$ cat config.mk
export PLATFORM = ihp-sg13g2
export DESIGN_NAME = agu_issue_arbiter
export DESIGN_NICKNAME = d
export VERILOG_FILES = /design/src/rtl/agu_issue_arbiter_pkg.sv /design/src/rtl/agu_addr_calc.sv /design/src/rtl/agu_issue_arbiter.sv
export SDC_FILE = /design/constraint.sdc
export NUM_CORES = 1
export LEC_CHECK = 0
export ABC_AREA = 0
export BUFFER_PORTS_ARGS = -buffer_cell sg13g2_buf_1
export CORE_UTILIZATION = 55
export DETAILED_ROUTE_END_ITERATION = 10
export PLACE_DENSITY = 0.86
export SYNTH_ARGS = -nofsm -noshare
export SYNTH_HDL_FRONTEND = slang
export SYNTH_SLANG_ARGS = --single-unit
$ cat constraint.sdc
create_clock -name clk -period 6.3 [get_ports clk]
set_input_delay 0.315 -clock clk [delete_from_list [all_inputs] [get_ports clk]]
set_output_delay 0.315 -clock clk [all_outputs]
set_load 0.01 [all_outputs]
$ cat src/rtl/agu_issue_arbiter_pkg.sv
// Shared backend types for the AGU issue path: access sizes and the packet
// handed from the AGU output register to the LSU.
package agu_issue_arbiter_pkg;

  localparam int DEFAULT_TAG_W = 6;
  localparam int TAG_MAX_W     = 16;

  typedef enum logic [1:0] {
    MEM_BYTE = 2'd0,
    MEM_HALF = 2'd1,
    MEM_WORD = 2'd2,
    MEM_RSVD = 2'd3
  } mem_size_t;

  // tag is sized for the widest ROB in use; narrower tags are zero-extended
  typedef struct packed {
    logic [31:0]          addr;
    logic                 is_store;
    mem_size_t            size;
    logic [TAG_MAX_W-1:0] tag;
    logic [31:0]          data;
    logic                 misaligned;
  } agu_lsu_pkt_t;

endpackage

$ cat src/rtl/agu_addr_calc.sv
// Effective address (base + offset, modular) and natural-alignment check.
// Purely combinational; no handshake.
module agu_addr_calc
  import agu_issue_arbiter_pkg::*;
(
  input  logic [31:0] base,
  input  logic [31:0] offset,
  input  mem_size_t   size,
  output logic [31:0] addr,
  output logic        misaligned
);

  always_comb begin
    addr       = base + offset;
    misaligned = 1'b0;
    unique case (size)
      MEM_BYTE: misaligned = 1'b0;
      MEM_HALF: misaligned = addr[0];
      MEM_WORD: misaligned = (addr[1:0] != 2'b00);
      MEM_RSVD: misaligned = 1'b1;
      default:  misaligned = 1'b1;
    endcase
  end

endmodule

$ cat src/rtl/agu_issue_arbiter.sv
// Load/store issue arbiter over one AGU; accepted op is on lsu_* one cycle later.
// Accepts only when the output register is empty or draining; loads win unless a store has starved.
module agu_issue_arbiter
  import agu_issue_arbiter_pkg::*;
#(
  parameter int TAG_W            = DEFAULT_TAG_W,
  parameter int STORE_STARVE_MAX = 4
) (
  input  logic             clk,
  input  logic             rst,
  input  logic             flush,
  input  logic             ld_valid,
  output logic             ld_ready,
  input  logic [31:0]      ld_base,
  input  logic [31:0]      ld_offset,
  input  logic [1:0]       ld_size,
  input  logic [TAG_W-1:0] ld_tag,
  input  logic             st_valid,
  output logic             st_ready,
  input  logic [31:0]      st_base,
  input  logic [31:0]      st_offset,
  input  logic [1:0]       st_size,
  input  logic [TAG_W-1:0] st_tag,
  input  logic [31:0]      st_data,
  output logic             lsu_valid,
  input  logic             lsu_ready,
  output logic [31:0]      lsu_addr,
  output logic             lsu_is_store,
  output logic [1:0]       lsu_size,
  output logic [TAG_W-1:0] lsu_tag,
  output logic [31:0]      lsu_data,
  output logic             lsu_misaligned
);

  localparam logic [3:0] STARVE_LIM = 4'(STORE_STARVE_MAX);

  logic         can_accept;
  logic         force_st;
  logic         grant_ld;
  logic         grant_st;
  logic         accept;
  logic [31:0]  sel_base;
  logic [31:0]  sel_offset;
  mem_size_t    sel_size;
  logic [31:0]  calc_addr;
  logic         calc_mis;
  logic [3:0]   starve_cnt_d, starve_cnt_q;
  logic         lsu_vld_d, lsu_vld_q;
  agu_lsu_pkt_t pkt_d, pkt_q;
  logic         unused_tag_bits;

  // Grants are decided from valids and the counter only, never from operand data
  always_comb begin
    can_accept = !lsu_vld_q || lsu_ready;
    force_st   = st_valid && (starve_cnt_q == STARVE_LIM);
    grant_st   = st_valid && (force_st || !ld_valid);
    grant_ld   = ld_valid && !force_st;
    ld_ready   = rst && can_accept && grant_ld && !flush;
    st_ready   = rst && can_accept && grant_st && !flush;
    accept     = ld_ready || st_ready;
    sel_base   = grant_st ? st_base : ld_base;
    sel_offset = grant_st ? st_offset : ld_offset;
    sel_size   = mem_size_t'(grant_st ? st_size : ld_size);
  end

  agu_addr_calc u_addr_calc (
    .base       (sel_base),
    .offset     (sel_offset),
    .size       (sel_size),
    .addr       (calc_addr),
    .misaligned (calc_mis)
  );

  // Backpressure (can_accept low) is not a denial, so the count holds there
  always_comb begin
    starve_cnt_d = starve_cnt_q;
    if (flush || st_ready) begin
      starve_cnt_d = '0;
    end else if (st_valid && can_accept && (starve_cnt_q < STARVE_LIM)) begin
      starve_cnt_d = starve_cnt_q + 4'd1;
    end
  end

  always_comb begin
    lsu_vld_d = lsu_vld_q;
    pkt_d     = pkt_q;
    if (flush) begin
      lsu_vld_d = 1'b0;
    end else if (accept) begin
      lsu_vld_d        = 1'b1;
      pkt_d.addr       = calc_addr;
      pkt_d.is_store   = grant_st;
      pkt_d.size       = sel_size;
      pkt_d.tag        = TAG_MAX_W'(grant_st ? st_tag : ld_tag);
      pkt_d.data       = grant_st ? st_data : 32'd0;
      pkt_d.misaligned = calc_mis;
    end else if (lsu_ready) begin
      lsu_vld_d = 1'b0;
    end
  end

  always_ff @(posedge clk) begin
    if (!rst) begin
      starve_cnt_q <= '0;
      lsu_vld_q    <= 1'b0;
      pkt_q        <= '0;
    end else begin
      starve_cnt_q <= starve_cnt_d;
      lsu_vld_q    <= lsu_vld_d;
      pkt_q        <= pkt_d;
    end
  end

  assign lsu_valid       = lsu_vld_q;
  assign lsu_addr        = pkt_q.addr;
  assign lsu_is_store    = pkt_q.is_store;
  assign lsu_size        = pkt_q.size;
  assign lsu_tag         = pkt_q.tag[TAG_W-1:0];
  assign lsu_data        = pkt_q.data;
  assign lsu_misaligned  = pkt_q.misaligned;
  assign unused_tag_bits = ^pkt_q.tag;

endmodule

==> flow_summary.toml, run 1 <==
[outcome]
status = "finished with violations"
failed_checks = "fanout limit"

[sta]
fmax_mhz = 332.3
skew_ns = 0.02413
setup_viol_count_final = 0
slew_viol_final = 0
hold_viol = 0
fin_crit_ns = 3.010
relSlewSlack_pct = 83.85
worst_pin_slew_ns = 0.4051
finalSetupTns_ns = 0
rsz0062_at_grt = "false"
drv_fanout = 1
period_share_pct = 47.77
setup_slack_ns = 3.290

[route]
route.detailed.drc = 0
viasPerCell = 5.835
wire_per_inst_um = 24.83
drt_wl_total_um = 31360
ant_nets = 0
vias = 7370
drt-pass1-iter-count = 4
drt_iter0_drc = 429

[yosys]
synth-seq-cells = 79
synthTopCellsByArea = "dfrbpq_1 32%, nor2_1 9.7%, xnor2_1 6.6%"
synth_commonest_cells = "162 x nor2_1, 84 x nand2_1, 81 x a21oi_1, 79 x dfrbpq_1, 74 x o21ai_1"
ys_seq_area_share_pct = 32.04
syn_area_per_cell_um2 = 13.22
synthFlopType = "dfrbpq_1"
postSynthCellCount = 914
ys_warn_count = 1
netlist-cell-type-count = 37
mappedNetlistArea_mm2 = 0.01208
synthDominantCellAreaShare_pct = 32.04
synth.largest_area_cell = "dfrbpq_1"
synth_most_common_cell = "nor2_1"

[cts]
insertion_delay_ns = 0.30
cts_tree = "done"
cts_hold_buf = 0
cts_sinks = 79
numCtsBuffers = 17
cts_setup_buffers = 0
h-tree-depth = 4
cts_buffer_depth = 2
cts_root_buffer = "buf_8"
cts_resized = 0
clkTransAtPathRegs_ns = 0.03

[setup_path]
ff2ff_path_depth = 16
worst_setup_path_start_kind = "input pin"
cp.required_ns = 6.45
r2r-start = "starve_cnt_q[2]"
crit_type = "in2reg"
crit_path_end_kind = "register"
r2r-end = "lsu_addr[20]"
worstPathArrival_ns = 3.16
crit_fanout = 8
reg2reg_slack_ns = 3.34

[power_and_ir_drop]
p_sw_mw = 0.3476
swShare_pct = 22.29
power.leakage_nw = 454.2
comb_power_share_pct = 19.2
vdd_drop_max_mv = 1.518
p_seq_share_pct = 46.1
p_clk_share_pct = 34.7
p_int_mw = 1.211
cellPowerDensity_mw_per_mm2 = 103.2

[place]
port_buffers = 258
hpwl_um = 26760
place_ws_ns = 3.086
gp_congestion = 0.5961

[die]
die_h_um = 183.2
core_area_mm2 = 0.02124
start_util_pct = 56.90
nWellTaps = 0
ios = 259
die_area_mm2 = 0.03357
row_count = 38
die_x_um = 183.2

[finish]
drive_gt1_share_pct = 2.217
nets = 1446
num_antenna_cells = 0
syn2layout_area_growth_pct = 25.02

[hold_path]
hold_class = "in2reg"
holdPathStages = 3
whs_endpoint = "lsu_data[22]"
min_from = "st_data[22]"

[flow_run]
drv_cap = 0

[grt]
track_usage_pct = 12.19
grt_pass1_vias = 7124
antenna_found_initial = 0
grt_pass1_wl_um = 47140
grt_remaining_overflow = 0
grt_max_degree = 17
==> registers in the layout, indices dropped and copies added (netlist names) <==
register / cells
lsu_addr: 32
lsu_misaligned: 1
starve_cnt_q: 4
lsu_valid: 1
lsu_data: 32
lsu_tag: 6
lsu_size: 2
lsu_is_store: 1
==> critical path, cell delays in order <==
cell and delay [ns]:
buf_1 0.17, nor2b_2 0.17, nand3b_1 0.23, nand2_2 0.13
buf_1 0.20, buf_1 0.23, a221oi_1 0.12, o21ai_1 0.11
o21ai_1 0.12, a221oi_1 0.23, o21ai_1 0.16, a21o_1 0.16
a221oi_1 0.36, a21oi_1 0.15, a22oi_1 0.12, xnor2_1 0.09
o21ai_1 0.08
==> how the worst max path moves through the flow <==
stage,start,to,cells past startpoint
floorplan,st_valid,lsu_addr[31],19
global placement,st_valid,lsu_addr[20],17
detailed placement,st_valid,lsu_addr[20],17
CTS,st_valid,lsu_addr[20],17
global route,st_valid,lsu_addr[20],17
finish,st_valid,lsu_addr[20],17
==> cell families (layout without fill, tap and decap cells) <==
kind of cell,after synthesis,in the layout,synth area share (%)
simple gates,375,375,26.01
mux,20,20,3.004
flops,79,79,32.04
other cells,1,79,0.06008
compound gates,251,251,21.08
buf+inv,91,362,6.143
xor+xnor,97,97,11.66
==> metrics by stage <==
| step | hold WS (ns) | std cells | util, % | area (um2) | total power, mW |
|---|---|---|---|---|---|
| finish | 0.2059 | 1263 | 71.13 | 15100 | 1.559 |
| global route | 0.1672 | 1263 | 71.13 | 15100 | 1.622 |
| CTS | 0.1924 | 1263 | 71.13 | 15100 | 1.563 |
| detailed placement | 0.2853 | 1245 | 67.58 | 14350 | 1.018 |
| global placement | 0.2783 | 1245 | 67.58 | 14350 | 1.011 |
| floorplan | 0.2705 | 992 | - | 12650 | 0.9225 |
==> metal layers <==
layer   wire length [um]  global-route usage (%)  vias up
Metal2             16340                   31.08     3292
Metal5                35                       0        -
Metal3             13780                   18.96      233
Metal1                 -                       -     3840
Metal4              1204                       0        5
==> power by group through the flow <==
stage               combinational (mW)  sequential, mW  clock (mW)
global placement                 0.287           0.724           0
global route                     0.331           0.720       0.571
floorplan                        0.195           0.728           0
finish                           0.300           0.719       0.541
CTS                              0.295           0.719       0.549
detailed placement               0.293           0.725           0
==> layout by cell type (no fill, tap or decap), drive strengths merged <==
| cell type | Yosys | layout |
|---|---|---|
| nor4 | 9 | 9 |
| tiehi | 1 | 79 |
| nand4 | 5 | 5 |
| or4 | 5 | 5 |
| dfrbpq | 79 | 79 |
| xnor2 | 55 | 55 |
| nor2b | 4 | 4 |
| or3 | 7 | 7 |
| and2 | 17 | 17 |
| buf | 61 | 331 |
| nand3 | 31 | 31 |
| inv | 30 | 31 |
| or2 | 8 | 8 |
| nand2 | 86 | 86 |
| nand3b | 5 | 5 |
| and4 | 2 | 2 |
| o21ai | 74 | 74 |
| mux2 | 20 | 20 |
| a221oi | 17 | 17 |
| and3 | 9 | 9 |
| nor3 | 17 | 17 |
| a21oi | 82 | 82 |
| nand2b | 8 | 8 |
| a21o | 17 | 17 |
| nor2 | 162 | 162 |
| a22oi | 61 | 61 |
| xor2 | 42 | 42 |
==> cell type report <==
class                      count  area, um2
tie                           79      573.4
sequential                    79       3870
multi-input combinational    743       7463
fill                        1104       6131
clock inverter                 1      5.443
clock buffer                  17      749.3
timing repair buffer         314       2279
inverter                      30      165.1
(Power assumes the default switching activity.)
==> run 2: changes to the inputs <==
- ABC_AREA: 0 -> 1
- CORE_UTILIZATION: 55 -> 50
- PLACE_DENSITY: 0.86 -> 0.82
- clock period: 6.3 -> 2.8 ns (I/O delays scaled with it)
==> flow_summary.toml, run 2 <==
[die]
start_util_pct = 51.25
nWellTaps = 0
row_count = 36
die_area_mm2 = 0.03031
die_h_um = 174.1
core_area_mm2 = 0.01888
ios = 259
die_x_um = 174.1

[setup_path]
reg2reg_slack_ns = 0.04
max_stage_delay_ns = 0.20
critical_path.most_common_cell = "nand2_2"
worstPathArrival_ns = 2.93
crit_type = "reg2reg"
cp.depth = 42
crit_path_end_kind = "register"
ff2ff_path_depth = 42
crit_fanout = 7
slowest_stage = "dfrbpq_2"
worst_setup_path_start_kind = "register"
crit_start = "starve_cnt_q[0]"
cp.required_ns = 2.97
cp.buffers_inverters = 1
cp-endpoint = "lsu_addr[31]"
critPathTopFamily = "simple AND/OR/NAND/NOR gates"
r2r-end = "lsu_addr[31]"
r2r-start = "starve_cnt_q[0]"

[finish]
final_core_util_pct = 69.24
layout_common_cells = "336 x buf_1, 102 x o21ai_1, 89 x nor2_1"
n_fill_cell = 951
drive_gt1_share_pct = 9.183
nets = 1272
fin_cells = 1089
stdcell_area_mm2 = 0.01307
syn2layout_area_growth_pct = 35.11
num_antenna_cells = 0
final_common_cell = "buf_1"

[grt]
antenna_found_initial = 0
grt_pass1_wl_um = 34860
grt_remaining_overflow = 0
use_metal4_pct = 0
grt_max_degree = 17
track_usage_pct = 9.994
grt_pass1_vias = 5493
metal3_usage_pct = 14.08
metal2_usage_pct = 27.53
busiest_layer = "Metal2"

[sta]
hold_viol = 0
fin_crit_ns = 2.755
fmax_mhz = 363.0
drv_fanout = 1
worst_pin_slew_ns = 0.2908
relSlewSlack_pct = 88.40
rsz0062_at_grt = "true"
slew_viol_final = 0
whs_ns = 0.03969
setup_slack_ns = 0.04496
setup_viol_count_final = 0
period_share_pct = 98.39
skew_ns = 0.005559

[yosys]
netlist-cell-type-count = 29
synth_most_common_cell = "o21ai_1"
synth-seq-cells = 79
postSynthCellCount = 686
mappedNetlistArea_mm2 = 0.009674
synthFlopType = "dfrbpq_1"
synthDominantCellAreaShare_pct = 40.01
synthTopCellsByArea = "dfrbpq_1 40%, o21ai_1 9.6%, nand2b_1 7.3%"
ys_warn_count = 1
synth.largest_area_cell = "dfrbpq_1"
syn_area_per_cell_um2 = 14.10
ys_seq_area_share_pct = 40.01
synth_commonest_cells = "102 x o21ai_1, 92 x nor2_1, 79 x dfrbpq_1, 78 x nand2b_1, 71 x a21oi_1"

[power_and_ir_drop]
vdd_drop_max_mv = 4.322
cellPowerDensity_mw_per_mm2 = 259.1
power.leakage_nw = 442.9

[hold_path]
hold_class = "in2reg"
min_from = "st_data[19]"

[place]
hpwl_um = 19300
dp_cells = 1046
place_area_mm2 = 0.01205
gp_congestion = 0.5877
port_buffers = 258
place_ws_ns = -0.05476

[route]
wl_metal2_um = 13610
drt_iter0_drc = 258
wire_per_inst_um = 21.20
route.detailed.drc = 0
ant_nets = 0
route.metal4.wl_um = 521
viasPerCell = 5.146
drt_wl_total_um = 23090
drt-pass1-iter-count = 6
vias = 5604
metal3_wirelength_um = 8924

[cts]
cts_root_buffer = "buf_8"
insertion_delay_ns = 0.29
numCtsBuffers = 17
cts_hold_buf = 0
cts_tree = "done"
h-tree-depth = 4
cts_sinks = 79
cts_buffer_depth = 2
clkTransAtPathRegs_ns = 0.03

[outcome]
status = "finished with violations"
failed_checks = "fanout limit"

[flow_run]
drv_cap = 0
[run 2: layout make-up]
type,instances,area [um2],area share (%)
Timing Repair Buffer,346,2595,19.85
Clock inverter,1,5.443,0.04164
Sequential cell,79,3876,29.65
Tie cell,79,573.4,4.386
Inverter,12,68.95,0.5275
Multi-Input combinational cell,555,5204,39.81
Clock buffer,17,749.3,5.733
[run 2: layer usage]
metal   vias to the layer above  share of wire, %
Metal5                        -              0.14
Metal4                        4               2.3
Metal3                      109                39
Metal2                     2406                59
Metal1                     3085                 -
[run 2: report_power, final]
| group | internal (mW) | switching [mW] |
|---|---|---|
| Combinational | 0.246 | 0.318 |
| Clock | 0.854 | 0.353 |
| Sequential | 1.60 | 0.0181 |
[run 2: cell families (layout without fill, tap and decap cells)]
kind of cell / after synthesis / in the layout / synth area share (%)
other: 1 / 79 / 0.07503
DFF: 79 / 79 / 40.01
and+or+nand+nor: 312 / 312 / 27.93
AOI/OAI and AO/OA: 207 / 207 / 20.11
buffers and inverters: 51 / 376 / 6.396
xor gates and xnor gates: 34 / 34 / 5.102
muxes: 2 / 2 / 0.3751
[run 2: worst reg2reg max path: cells and delay by family, from the launching register on]
family / cells / stage delay (ns)
AOI/OAI and AO/OA: 1 / 0.15
buffers and inverters: 1 / 0.10
DFF: 1 / 0.20
and+or+nand+nor: 40 / 2.19
[run 2: worst min-delay path by stage]
stage                      endpoint  slack, ns  depth (start not counted)
finish                 lsu_data[19]       0.04                          3
global route           lsu_data[17]       0.02                          3
CTS                    lsu_data[17]       0.01                          3
detailed placement  starve_cnt_q[3]       0.28                          1
global placement    starve_cnt_q[3]       0.28                          1
floorplan           starve_cnt_q[3]       0.27                          1
[run 2: timing repair]
item / CTS / global route
setup endpoints to repair: 2 / 8
resized for setup: 5 / 13
pin swaps: 1 / 11
setup buffers: 4 / 21
[run 2: per-stage QoR]
step | setup TNS (ns) | power (mW)
after floorplan | 0 | 2.014
after global placement | 0 | 2.147
after detailed placement | -0.09569 | 2.161
after CTS | 0 | 3.382
after global routing | -1.074 | 3.516
final | 0 | 3.387
==> run 3: changes to the inputs <==
==> constraint.sdc (replaced) <==
create_clock -name clk -period 2.8 [get_ports clk]
set_input_delay 0.84 -clock clk [delete_from_list [all_inputs] [get_ports clk]]
set_output_delay 0.84 -clock clk [all_outputs]
set_load 0.01 [all_outputs]
==> flow_summary.toml, run 3 (synthesized netlist as in run 2, its figures left out) <==
[outcome]
status = "finished with violations"
failed_checks = "fanout limit, setup timing"

[sta]
rsz0062_at_grt = "true"
drv_fanout = 1
setup_slack_ns = -0.6938
setup_viol_count_final = 18
period_share_pct = 124.8
fmax_mhz = 286.2
worst_pin_slew_ns = 0.2329
finalSetupTns_ns = -5.917
slew_viol_final = 0
fin_crit_ns = 3.494
skew_ns = 0.003885
relSlewSlack_pct = 90.71
hold_viol = 0

[setup_path]
r2r-start = "starve_cnt_q[0]"
critical_path.most_common_cell = "buf_1"
max_stage_delay_ns = 0.17
ff2ff_path_depth = 35
reg2reg_slack_ns = -0.30
slowest_stage = "o21ai_1"
worstPathArrival_ns = 3.66
cp.required_ns = 2.97
r2r-end = "lsu_addr[7]"
crit_fanout = 7
worst_setup_path_start_kind = "input pin"
crit_start = "st_valid"
crit_type = "in2reg"
crit_path_end_kind = "register"
cp-endpoint = "lsu_addr[7]"

[route]
wl_metal2_um = 15920
viasPerCell = 5.266
wire_per_inst_um = 22.41
route.detailed.drc = 0
drt_iter0_drc = 405
drt-pass1-iter-count = 4
ant_nets = 0
vias = 6672
route.metal4.wl_um = 1938
drt_wl_total_um = 28400
metal3_wirelength_um = 10540

[grt]
metal2_usage_pct = 35.89
track_usage_pct = 12.78
busiest_layer = "Metal2"
grt_remaining_overflow = 0
antenna_found_initial = 0
grt_pass1_vias = 6679
grt_pass1_wl_um = 45010
grt_max_degree = 17
metal3_usage_pct = 16.31
use_metal4_pct = 1.552

[finish]
layout_common_cells = "484 x buf_1, 102 x o21ai_1, 88 x nor2_1"
nets = 1450
fin_cells = 1267
syn2layout_area_growth_pct = 51.12
drive_gt1_share_pct = 10.89
num_antenna_cells = 0
final_core_util_pct = 77.45
final_common_cell = "buf_1"

[power_and_ir_drop]
swShare_pct = 21.85
power.leakage_nw = 368.1
p_sw_mw = 0.7877
p_seq_share_pct = 44.8
p_clk_share_pct = 33.8
vdd_drop_max_mv = 2.993
p_int_mw = 2.817
cellPowerDensity_mw_per_mm2 = 246.5
comb_power_share_pct = 21.4

[place]
gp_congestion = 0.6098
dp_cells = 1161
port_buffers = 258
hpwl_um = 20470

[cts]
cts_hold_buf = 0
cts_tree = "done"
cts_root_buffer = "buf_8"
clkTransAtPathRegs_ns = 0.03
cts_buffer_depth = 2
numCtsBuffers = 17
cts_sinks = 79
h-tree-depth = 4
insertion_delay_ns = 0.29

[die]
core_area_mm2 = 0.01888
start_util_pct = 51.25
ios = 259
row_count = 36
die_area_mm2 = 0.03031
nWellTaps = 0
die_h_um = 174.1
die_x_um = 174.1

[hold_path]
hold_class = "reg2reg"

[flow_run]
drv_cap = 0
-- run 3: cell types whose count changed in the layout (fill, tap and decap cells not counted), moves of 2 or more --
cell | before | now
inv_2 | 2 | 0
buf_4 | 4 | 8
dfrbpq_2 | 3 | 0
a21oi_2 | 2 | 7
buf_1 | 336 | 484
dfrbpq_1 | 76 | 79
a21oi_1 | 71 | 66
buf_2 | 3 | 22
nand2_2 | 53 | 58
buf_8 | 4 | 10
nand2_1 | 44 | 39
-- run 3: what timing repair did --
action | 4_1_cts | 5_1_grt
resized for setup | 12 | 45
setup buffers | 145 | 34
pin swaps | 19 | 32
endpoints found under the setup margin | 10 | 23
hold endpoints to repair | 0 | 0
-- run 3: cell type report --
class                           count  area (um2)
Clock inverter                      1       5.443
Sequential cell                    79        3870
Fill cell                         856        4257
Inverter                           12       83.46
Multi-Input combinational cell    555        5253
Tie cell                           79       573.4
Clock buffer                       17       749.3
Timing Repair Buffer              524        4086
-- run 3: worst min path at each step --
stage | depth (start not counted) | endpoint | start
detailed placement | 1 | starve_cnt_q[3] | starve_cnt_q[3]
finish | 1 | starve_cnt_q[3] | starve_cnt_q[3]
global placement | 1 | starve_cnt_q[3] | starve_cnt_q[3]
floorplan | 1 | starve_cnt_q[3] | starve_cnt_q[3]
global route | 1 | starve_cnt_q[3] | starve_cnt_q[3]
CTS | 1 | starve_cnt_q[3] | starve_cnt_q[3]
-- run 3: power groups by stage --
| stage | clock (mW) | combinational, mW | sequential (mW) |
|---|---|---|---|
| after global routing | 1.27 | 0.863 | 1.62 |
| final | 1.22 | 0.771 | 1.62 |
| after detailed placement | 0 | 0.607 | 1.63 |
| after floorplan | 0 | 0.410 | 1.63 |
| after global placement | 0 | 0.590 | 1.63 |
| after CTS | 1.22 | 0.727 | 1.62 |
-- run 3: worst max-delay path: cells and delay by family --
| kind | cells | cell delay, ns |
|---|---|---|
| buf+inv | 23 | 1.55 |
| simple gates | 11 | 0.92 |
| compound gates | 2 | 0.23 |
| xor+xnor | 1 | 0.10 |
-- run 3: per-stage QoR --
step	worst slack (ns)	total power, mW	hold WS, ns	instance area, um2
3_5_place_dp	-0.7018	2.234	0.2846	12940
2_1_floorplan	-0.4484	2.044	0.2680	10650
3_3_place_gp	-0.5665	2.216	0.2821	12930
4_1_cts	-0.2740	3.564	0.2913	14740
5_1_grt	-0.8478	3.750	0.3095	14620
6_report	-0.6938	3.605	0.2977	14620
-- run 3: routing by layer --
layer   vias to the layer above  part of all wire, %
Metal3                      300                   37
Metal5                        -                    0
Metal4                        0                  6.8
Metal1                     3447                    -
Metal2                     2925                   56
